## config.mk

```make
export PLATFORM = ihp-sg13g2
export DESIGN_NAME = i2c_apb_regif
export DESIGN_NICKNAME = d
export VERILOG_FILES = /design/src/rtl/i2c_pkg.sv /design/src/rtl/i2c_tx_fifo.sv /design/src/rtl/i2c_apb_regif.sv
export SDC_FILE = /design/constraint.sdc
export NUM_CORES = 1
export LEC_CHECK = 0
export BUFFER_PORTS_ARGS = -buffer_cell sg13g2_buf_2
export CORE_MARGIN = 24
export CORE_UTILIZATION = 27
export CTS_CLUSTER_DIAMETER = 80
export CTS_CLUSTER_SIZE = 7
export DETAILED_ROUTE_END_ITERATION = 12
export PLACE_DENSITY = 0.48
export RECOVER_POWER = 100
export SETUP_SLACK_MARGIN = 0.1
export SLEW_MARGIN = 10
export SYNTH_ARGS = -nofsm -noshare
export SYNTH_HDL_FRONTEND = slang
export SYNTH_SLANG_ARGS = --single-unit
```

## constraint.sdc

```tcl
create_clock -name clk -period 1.4 [get_ports clk]
set_clock_uncertainty 0.2 [all_clocks]
set_input_delay 0.21 -clock clk [delete_from_list [all_inputs] [get_ports clk]]
set_output_delay 0.21 -clock clk [all_outputs]
set_load 0.01 [all_outputs]
```

## src/rtl/i2c_pkg.sv

```systemverilog
// Shared definitions for the I2C APB register front-end: register word offsets,
// CTRL/STATUS bit positions and FSM state encodings.
package i2c_pkg;

    localparam logic [2:0] REG_CTRL   = 3'd0;
    localparam logic [2:0] REG_ADDR   = 3'd1;
    localparam logic [2:0] REG_TXDATA = 3'd2;
    localparam logic [2:0] REG_RXDATA = 3'd3;
    localparam logic [2:0] REG_STATUS = 3'd4;

    localparam int CTRL_EN     = 0;
    localparam int CTRL_RW     = 1;
    localparam int CTRL_RSTART = 2;
    localparam int CTRL_FLUSH  = 3;
    localparam int CTRL_IE_RX  = 4;
    localparam int CTRL_IE_TX  = 5;

    localparam int ST_NACK = 4;
    localparam int ST_OVR  = 5;

    localparam logic [1:0] S_IDLE  = 2'd0;
    localparam logic [1:0] S_RUN   = 2'd1;
    localparam logic [1:0] S_STOPW = 2'd2;

endpackage

```

## src/rtl/i2c_tx_fifo.sv

```systemverilog
// Synchronous TX byte FIFO with flush; a push into a full FIFO is accepted when a pop
// happens in the same cycle.
module i2c_tx_fifo #(
    parameter int DEPTH = 4,
    parameter int WIDTH = 8
) (
    input  logic                     clk,
    input  logic                     rst_n,
    input  logic                     push,
    input  logic                     pop,
    input  logic                     flush,
    input  logic [WIDTH-1:0]         din,
    output logic [WIDTH-1:0]         dout,
    output logic                     full,
    output logic                     empty,
    output logic [$clog2(DEPTH):0]   count
);
    localparam int AW = $clog2(DEPTH);
    localparam int CW = AW + 1;

    logic [WIDTH-1:0] mem [DEPTH];
    logic [AW-1:0]    wr_ptr;
    logic [AW-1:0]    rd_ptr;
    logic             do_push;
    logic             do_pop;

    assign empty   = (count == CW'(0));
    assign full    = (count == CW'(DEPTH));
    assign do_pop  = pop & ~empty;
    assign do_push = push & (~full | do_pop);
    assign dout    = mem[rd_ptr];

    always_ff @(posedge clk or negedge rst_n) begin
        if (!rst_n) begin
            wr_ptr <= '0;
            rd_ptr <= '0;
            count  <= '0;
        end else if (flush) begin
            wr_ptr <= '0;
            rd_ptr <= '0;
            count  <= '0;
        end else begin
            if (do_push) wr_ptr <= wr_ptr + AW'(1);
            if (do_pop)  rd_ptr <= rd_ptr + AW'(1);
            if (do_push && !do_pop)      count <= count + CW'(1);
            else if (do_pop && !do_push) count <= count - CW'(1);
        end
    end

    // Storage carries no reset; occupancy is tracked by the pointers and count.
    always_ff @(posedge clk) begin
        if (do_push && !flush) mem[wr_ptr] <= din;
    end

endmodule

```

## src/rtl/i2c_apb_regif.sv

```systemverilog
// APB3 register front-end for the I2C byte controller: register bank, TX FIFO,
// RX capture and the IDLE/RUN/STOPW sequencing FSM.
module i2c_apb_regif
    import i2c_pkg::*;
#(
    parameter int ADDR_W     = 5,
    parameter int FIFO_DEPTH = 4
) (
    input  logic              clk,
    input  logic              rst_n,
    input  logic              psel,
    input  logic              penable,
    input  logic              pwrite,
    input  logic [ADDR_W-1:0] paddr,
    input  logic [31:0]       pwdata,
    output logic [31:0]       prdata,
    output logic              pready,
    output logic              pslverr,
    output logic              i2c_enable,
    output logic [6:0]        i2c_slave_address,
    output logic              i2c_rw,
    output logic              i2c_repeated_start,
    output logic [7:0]        i2c_data_in,
    input  logic              i2c_byte_done,
    input  logic [7:0]        i2c_rx_data,
    input  logic              i2c_rx_valid,
    input  logic              i2c_nack,
    input  logic              i2c_busy,
    output logic              irq
);
    localparam int CNT_W = $clog2(FIFO_DEPTH) + 1;

    logic             wr_en, rd_en, addr_err;
    logic [2:0]       reg_sel;
    logic             ctrl_en, ctrl_rw, ctrl_rstart, ie_rx, ie_tx;
    logic [6:0]       addr_reg, addr_sh;
    logic             rw_sh;
    logic [7:0]       rx_data;
    logic             rxv, nack_st, ovr;
    logic [1:0]       state;
    logic             tx_wr, tx_ovf, push, pop, flush;
    logic             tx_full, tx_empty;
    logic [7:0]       tx_head;
    logic [CNT_W-1:0] tx_count;
    logic             unused_wdata;

    assign unused_wdata = ^pwdata[31:8];

    assign wr_en    = psel & penable & pwrite;
    assign rd_en    = psel & penable & ~pwrite;
    assign reg_sel  = paddr[4:2];
    assign addr_err = (paddr > ADDR_W'(16));

    // Pops only happen for write transfers while running; a full FIFO still takes a push
    // when the controller frees a slot in the same cycle.
    assign pop     = (state == S_RUN) & i2c_byte_done & rw_sh & ~tx_empty;
    assign flush   = wr_en & ~addr_err & (reg_sel == REG_CTRL) & pwdata[CTRL_FLUSH];
    assign tx_wr   = wr_en & ~addr_err & (reg_sel == REG_TXDATA);
    assign tx_ovf  = tx_wr & tx_full & ~pop;
    assign push    = tx_wr & ~tx_ovf & ~flush;
    assign pready  = 1'b1;
    assign pslverr = psel & penable & (addr_err | tx_ovf);

    i2c_tx_fifo #(.DEPTH(FIFO_DEPTH), .WIDTH(8)) u_tx_fifo (
        .clk   (clk),
        .rst_n (rst_n),
        .push  (push),
        .pop   (pop),
        .flush (flush),
        .din   (pwdata[7:0]),
        .dout  (tx_head),
        .full  (tx_full),
        .empty (tx_empty),
        .count (tx_count)
    );

    always_ff @(posedge clk or negedge rst_n) begin
        if (!rst_n) begin
            ctrl_en     <= 1'b0;
            ctrl_rw     <= 1'b0;
            ctrl_rstart <= 1'b0;
            ie_rx       <= 1'b0;
            ie_tx       <= 1'b0;
            addr_reg    <= '0;
            rx_data     <= '0;
            rxv         <= 1'b0;
            nack_st     <= 1'b0;
            ovr         <= 1'b0;
        end else begin
            if (wr_en && !addr_err) begin
                case (reg_sel)
                    REG_CTRL: begin
                        ctrl_en     <= pwdata[CTRL_EN];
                        ctrl_rw     <= pwdata[CTRL_RW];
                        ctrl_rstart <= pwdata[CTRL_RSTART];
                        ie_rx       <= pwdata[CTRL_IE_RX];
                        ie_tx       <= pwdata[CTRL_IE_TX];
                    end
                    REG_ADDR: addr_reg <= pwdata[6:0];
                    default: ;
                endcase
            end
            if (i2c_nack) ctrl_en <= 1'b0;

            // A new byte always wins over a same-cycle read-clear of RXV.
            if (i2c_rx_valid) begin
                rx_data <= i2c_rx_data;
                rxv     <= 1'b1;
            end else if (rd_en && !addr_err && reg_sel == REG_RXDATA) begin
                rxv <= 1'b0;
            end

            if (i2c_nack)
                nack_st <= 1'b1;
            else if (wr_en && !addr_err && reg_sel == REG_STATUS && pwdata[ST_NACK])
                nack_st <= 1'b0;

            if ((i2c_rx_valid && rxv) || tx_ovf)
                ovr <= 1'b1;
            else if (wr_en && !addr_err && reg_sel == REG_STATUS && pwdata[ST_OVR])
                ovr <= 1'b0;
        end
    end

    // Address and direction are sampled on IDLE->RUN so CPU writes mid-transfer are deferred.
    always_ff @(posedge clk or negedge rst_n) begin
        if (!rst_n) begin
            state   <= S_IDLE;
            rw_sh   <= 1'b0;
            addr_sh <= '0;
        end else begin
            case (state)
                S_IDLE: if (ctrl_en && (!ctrl_rw || !tx_empty)) begin
                    state   <= S_RUN;
                    rw_sh   <= ctrl_rw;
                    addr_sh <= addr_reg;
                end
                S_RUN: if (!ctrl_en || i2c_nack ||
                           (rw_sh && (tx_empty || (pop && !push && tx_count == CNT_W'(1)))))
                    state <= S_STOPW;
                S_STOPW: if (!i2c_busy) state <= S_IDLE;
                default: state <= S_IDLE;
            endcase
        end
    end

    assign i2c_enable         = (state == S_RUN);
    assign i2c_slave_address  = addr_sh;
    assign i2c_rw             = rw_sh;
    assign i2c_repeated_start = ctrl_rstart;
    assign i2c_data_in        = tx_empty ? 8'h00 : tx_head;
    assign irq = (rxv & ie_rx) | (tx_empty & ie_tx) | nack_st | ovr;

    always_comb begin
        prdata = '0;
        if (rd_en && !addr_err) begin
            case (reg_sel)
                REG_CTRL:   prdata = {26'd0, ie_tx, ie_rx, 1'b0, ctrl_rstart, ctrl_rw, ctrl_en};
                REG_ADDR:   prdata = {25'd0, addr_reg};
                REG_RXDATA: prdata = {24'd0, rx_data};
                REG_STATUS: prdata = {26'd0, ovr, nack_st, i2c_busy, rxv, tx_full, tx_empty};
                default:    prdata = '0;
            endcase
        end
    end

endmodule

```

==> results of run 1 <==
## cell families (layout without fill, tap and decap cells)
logic type                after synthesis  in the layout  synth area share
AOI/OAI and AO/OA                      29             29           0.04579
xor gates and xnor gates                4              4          0.008887
buffers and inverters                  46            199           0.05082
DFF                                    72             72            0.5399
muxes                                  74             74            0.2299
other                                   2             57          0.002222
and+or+nand+nor                        84             84            0.1225
## critical path: cells and delay by family, from the launching register on
kind                   cells  cell delay [ns]
flip-flops                 1             0.17
buffers and inverters     10             0.74
AND/OR/NAND/NOR            4             0.34
## layer usage
layer   vias to the layer above  GRT usage
Metal1                     1499          -
Metal3                       20    0.07485
Metal5                        -          0
Metal4                        0  0.0007403
Metal2                     1217     0.1289
## synthesized netlist by cell type
| master | number |
|---|---|
| nand3_1 | 9 |
| buf_2 | 3 |
| xnor2_1 | 3 |
| a21o_1 | 4 |
| and3_1 | 4 |
| buf_4 | 1 |
| mux4_1 | 8 |
| nor3_2 | 3 |
| dfrbpq_1 | 72 |
| tielo | 1 |
| o21ai_1 | 8 |
| a21o_2 | 1 |
| or2_1 | 2 |
| nor3_1 | 6 |
| tiehi | 1 |
| nand2_1 | 9 |
| nor4_2 | 1 |
| nor4_1 | 3 |
| nand4_1 | 2 |
| mux2_1 | 66 |
| a21oi_1 | 9 |
| or4_1 | 1 |
| xor2_1 | 1 |
| nand2b_2 | 2 |
| a22oi_1 | 6 |
| nor2b_1 | 14 |
| a221oi_1 | 1 |
| buf_1 | 34 |
| nor2_1 | 16 |
| nand2b_1 | 5 |
| and2_1 | 4 |
| nand3b_1 | 2 |
| nand2_2 | 1 |
| inv_1 | 8 |
## report_power, final
part / total [mW] / internal (mW) / switching [mW]
Clock: 2.46 / 1.72 / 0.732
Combinational: 0.758 / 0.438 / 0.320
Sequential: 3.20 / 3.09 / 0.113
## layout by cell type, fill, tap and decap left out, types with 10 or more instances in the layout
cell type / count
mux2_1: 66
dfrbpq_1: 62
inv_1: 14
dfrbpq_2: 10
tiehi: 33
nor2_1: 12
buf_16: 19
buf_1: 78
buf_2: 52
dlygate4sd3_1: 23
tielo: 24
## final cells by class
cell class	instances	area, um^2	area share
clock buffers	17	749.3	0.08035
clock inverters	8	43.55	0.004669
inverters	8	47.17	0.005058
multi-input cells	191	2760	0.2959
flip-flops and latches	72	3545	0.3802
tie cells	57	413.7	0.04436
repair buffers	166	1767	0.1895
## worst max path at each step
stage,depth (start not counted),to,startpoint,slack [ns]
after global placement,5,u_tx_fifo.count[1],u_tx_fifo.count[0],-0.11
final,14,ovr,state[1],-0.17
after global routing,14,ovr,state[1],-0.24
after detailed placement,7,u_tx_fifo.mem[0][3],paddr[4],-0.12
after CTS,6,pslverr,u_tx_fifo.count[2],-0.09
after floorplan,6,u_tx_fifo.mem[0][0],paddr[4],-0.09
## through the flow
step / setup slack (ns) / cell area (um^2)
4_1_cts: -0.08589 / 9324
2_1_floorplan: -0.08586 / 6951
6_report: -0.1669 / 9326
3_5_place_dp: -0.1182 / 7720
5_1_grt: -0.2437 / 9326
3_3_place_gp: -0.1095 / 7720
## what timing repair did
action,CTS,global route
setup buffers,26,3
hold buffers,23,0
endpoints found under the hold margin,57,0
setup endpoints to repair,53,63
pin swaps,15,14
cloned,0,0
resized for setup,41,24
==> results.cfg, run 1 <==
[cts]
clk_latency_ns = 0.30
h-tree-depth = 4
cts_tree = built
clkTransAtPathRegs_ns = 0.03
root_buffer = buf_8
clock_sinks = 72
cts_buffer_depth = 2
cts_made_buffers = 17

[place]
gp_congestion = 0.5094
post-dp-hpwl_um = 11200
port_buffers = 57
dp_cells = 442

[floorplan]
die_x_um = 203.6
n_tap_cell = 0
start_util = 0.2779
rows = 40
io_pins = 107
core_region_area_mm2 = 0.02351
die_h_um = 203.6
die_area_mm2 = 0.04144

[routing]
wl_metal2_um = 8863
drt-total-wl_um = 15220
drc = 0
dr_wl_metal4_um = 131
wl_metal3_um = 6229
top_layer_used = Metal4
via_per_inst = 5.272
drt_iter0_markers = 80
wl_per_cell_um = 29.33
num_vias = 2736
drt.antenna.violating_nets = 0
firstDrtPassIters = 4

[global_routing]
antenna_found_initial = 0
grt-ovfl-total = 0
grt_pass1_wl_um = 22470
grt_max_degree = 17
grt_use_total = 0.04963
grt_pass1_vias = 3045

[finish]
largest_register = u_tx_fifo.mem
drive_above_1_share = 0.2351
diodes = 0
top_regs = u_tx_fifo.mem x32, rx_data x8
utilization = 0.3966
area_delta_synth_final_pct = 42.74
largest_reg_flops = 32
num-fill-cells = 1472
stdcell_count = 519
final_nets = 567

[critical_path]
reg2reg_to = ovr
slowest_delay_ns = 0.17
worstPathRequired_ns = 1.37
critPathMaxFanout = 2
cp-start-kind = register
crit_arrival_ns = 1.54
r2r-start = state[1]
worst_setup_path_end_kind = register
cp_common_cell = buf_1
crit_type = register to register
cp_cell_sequence = nand2b_2 -> or2_1 -> buf_2 -> nand3_1 -> buf_1 -> buf_1 -> buf_2 -> buf_2 -> buf_2 -> buf_1 -> buf_1 -> buf_1 -> buf_1 -> nand3_1
reg2regPathDepth = 14
cpMaxStageDelayCell = dfrbpq_1
r2r_slack_ns = -0.17

[worst_hold_path]
hold_class = register to register
hold_depth = 1
hold_end = i2c_slave_address[4]
min_from = i2c_slave_address[4]

[sta]
tns_ns = -0.7664
hold_slack_ns = 0.1114
period_minus_slack_ns = 1.567
hold_viol = 0
fmax_mhz = 638.2
slew_headroom = 0.9058
drv_fanout = 1
final-setup-viol-count = 10
rsz0062_at_grt = yes
fin_crit_sh = 1.119
worst_slew_pin_slew_ns = 0.2361
drv_slew = 0
finalWorstSetupSlack_ns = -0.1669

[logic_synthesis]
yosys.area.top_type_share = 0.5399
synth.ff_latch_count = 72
syn-cell-area_mm2 = 0.006534
avgSynthCellArea_um2 = 21.01
ys_warn_count = 1
postSynthCellCount = 311
synth_top_cell_by_area = dfrbpq_1
synth-seq-area-share = 0.5399
synth.distinct_cells = 34
synth.area.top_cells = dfrbpq_1, mux2_1, mux4_1

[job]
maxCapViolCount = 0

[pwr]
powerDensity_mw_per_mm2 = 688.1
power_mw = 6.418
vdd_drop_max_mv = 6.026
leakage_nw = 948.2

[status]
violations = fanout limit, setup timing
status = finished, violations left
Note: power is estimated with default switching activity, not from simulation.
==> run 2: changes to the inputs <==
--- a/config.mk
+++ b/config.mk
@@ -6,12 +6,13 @@
 export NUM_CORES = 1
 export LEC_CHECK = 0
 export BUFFER_PORTS_ARGS = -buffer_cell sg13g2_buf_2
+export CAP_MARGIN = 20
 export CORE_MARGIN = 24
-export CORE_UTILIZATION = 27
+export CORE_UTILIZATION = 48
 export CTS_CLUSTER_DIAMETER = 80
 export CTS_CLUSTER_SIZE = 7
 export DETAILED_ROUTE_END_ITERATION = 12
-export PLACE_DENSITY = 0.48
+export PLACE_DENSITY = 0.78
 export RECOVER_POWER = 100
 export SETUP_SLACK_MARGIN = 0.1
 export SLEW_MARGIN = 10
==> results.cfg, run 2 (same netlist as run 1, synthesis figures left out) <==
[status]
status = finished, violations left
violations = fanout limit, setup timing

[global_routing]
grt-ovfl-total = 0
grt_max_degree = 17
grt_pass1_vias = 3038
antenna_found_initial = 0
grt_use_total = 0.07134
grt_pass1_wl_um = 21310

[cts]
cts_tree = built
cts_made_buffers = 17
cts_buffer_depth = 2
clkTransAtPathRegs_ns = 0.03
clock_sinks = 72
h-tree-depth = 4
clk_latency_ns = 0.33
root_buffer = buf_4

[sta]
final-setup-viol-count = 47
hold_slack_ns = 0.05960
period_minus_slack_ns = 1.677
hold_viol = 0
drv_slew = 0
rsz0062_at_grt = yes
fmax_mhz = 596.4
worst_slew_pin_slew_ns = 0.3260
finalWorstSetupSlack_ns = -0.2767
fin_crit_sh = 1.198
tns_ns = -2.248
slew_headroom = 0.8700
drv_fanout = 1

[critical_path]
cp_top_family = simple AND/OR/NAND/NOR gates
crit_type = input port to primary output
critPathLaunch = paddr[4]
r2r-start = state[1]
reg2regPathDepth = 10
path_depth = 7
r2r_slack_ns = -0.12
crit_arrival_ns = 1.27
critical_path_buf_inv_count = 3
critPathMaxFanout = 2
worst_setup_path_end_kind = primary output
slowest_delay_ns = 0.27
reg2reg_to = u_tx_fifo.wr_ptr[1]
cpMaxStageDelayCell = nor4_1
worstPathRequired_ns = 0.99
cp-start-kind = input port
endpoint = pslverr
cp_cell_sequence = buf_2 -> nand2b_2 -> buf_1 -> nor4_1 -> nand3_1 -> a21oi_1 -> buf_2
cp_common_cell = buf_2

[finish]
area_delta_synth_final_pct = 38.07
final_cell_mix = mux2_1, buf_2, buf_1
drive_above_1_share = 0.2835
final_common_cell = mux2_1
diodes = 0
largest_register = u_tx_fifo.mem
top_regs = u_tx_fifo.mem x32, rx_data x8
final_nets = 563
largest_reg_flops = 32

[worst_hold_path]
hold_class = input port to register

[floorplan]
rows = 30
core_region_area_mm2 = 0.01323
die_area_mm2 = 0.02712
die_h_um = 164.7
die_x_um = 164.7
io_pins = 107
start_util = 0.4940
n_tap_cell = 0

[routing]
num_vias = 3012
drt_iter0_markers = 256
drt-total-wl_um = 15090
drc = 0
wl_per_cell_um = 29.30
firstDrtPassIters = 4
drt.antenna.violating_nets = 0
via_per_inst = 5.849

[place]
post-dp-hpwl_um = 10020
pre_cts_ws_ns = -0.09170
gp_congestion = 0.5070
port_buffers = 57

[pwr]
power_mw = 5.430
leakage_nw = 345.8
vdd_drop_max_mv = 8.733
powerDensity_mw_per_mm2 = 601.9

[job]
maxCapViolCount = 0
## run 2: changes by cell type in the layout (fill, tap and decap cells not counted), moves of 7 or more
cell and delta:
buf_1 -19, dfrbpq_1 -7, dfrbpq_2 +7, buf_2 +12, buf_8 +20, buf_16 -17
## run 2: worst min path at each step
stage,start,endpoint,cells after the start
6_report,i2c_rx_valid,rxv,3
5_1_grt,i2c_rx_valid,rxv,3
4_1_cts,i2c_rx_valid,rxv,3
3_5_place_dp,u_tx_fifo.mem[0][2],u_tx_fifo.mem[0][2],1
3_3_place_gp,i2c_slave_address[4],i2c_slave_address[4],1
2_1_floorplan,i2c_nack,ctrl_en,1
## run 2: final cells by class
class / count / area [um^2]
clock buffer: 17 / 391.9
tie: 57 / 413.7
timing repair buffer: 162 / 1796
sequential: 72 / 3558
multi-input combinational: 191 / 2772
inverter: 8 / 45.36
fill: 541 / 4206
clock inverter: 8 / 43.55
## run 2: report_power, final
part / switching (mW) / internal, mW / total, mW
Clock: 0.565 / 0.877 / 1.44
Sequential: 0.123 / 3.09 / 3.21
Combinational: 0.331 / 0.442 / 0.773
Total: 1.02 / 4.41 / 5.43
## run 2: stage by stage
stage | instance area [um^2] | cells | utilization
2_1_floorplan | 6951 | 366 | -
3_3_place_gp | 7640 | 436 | 0.5776
3_5_place_dp | 7640 | 436 | 0.5776
4_1_cts | 8756 | 504 | 0.6620
5_1_grt | 9021 | 515 | 0.6820
6_report | 9021 | 515 | 0.6820
## run 2: routing by layer
layer   vias up  GRT usage  wire length [um]
Metal1     1493          -                 -
Metal5        -          0                 0
Metal4        0          0               880
Metal2     1393     0.1932              8423
Metal3      126     0.1027              5787
## run 2: worst reg2reg max path, stage by stage, from the launching register on
cell      delay [ns]
dfrbpq_2        0.19
nand2b_2        0.10
or2_1           0.12
buf_1           0.07
buf_2           0.08
buf_1           0.08
a21oi_2         0.08
buf_2           0.10
nand3_1         0.14
buf_1           0.12
a21oi_1         0.10
## run 2: timing repair
action,CTS,global route
pin swaps,15,20
resized for setup,38,33
endpoints found under the setup margin,50,66
hold endpoints to repair,57,0
setup buffers,20,11
hold buffers,23,0
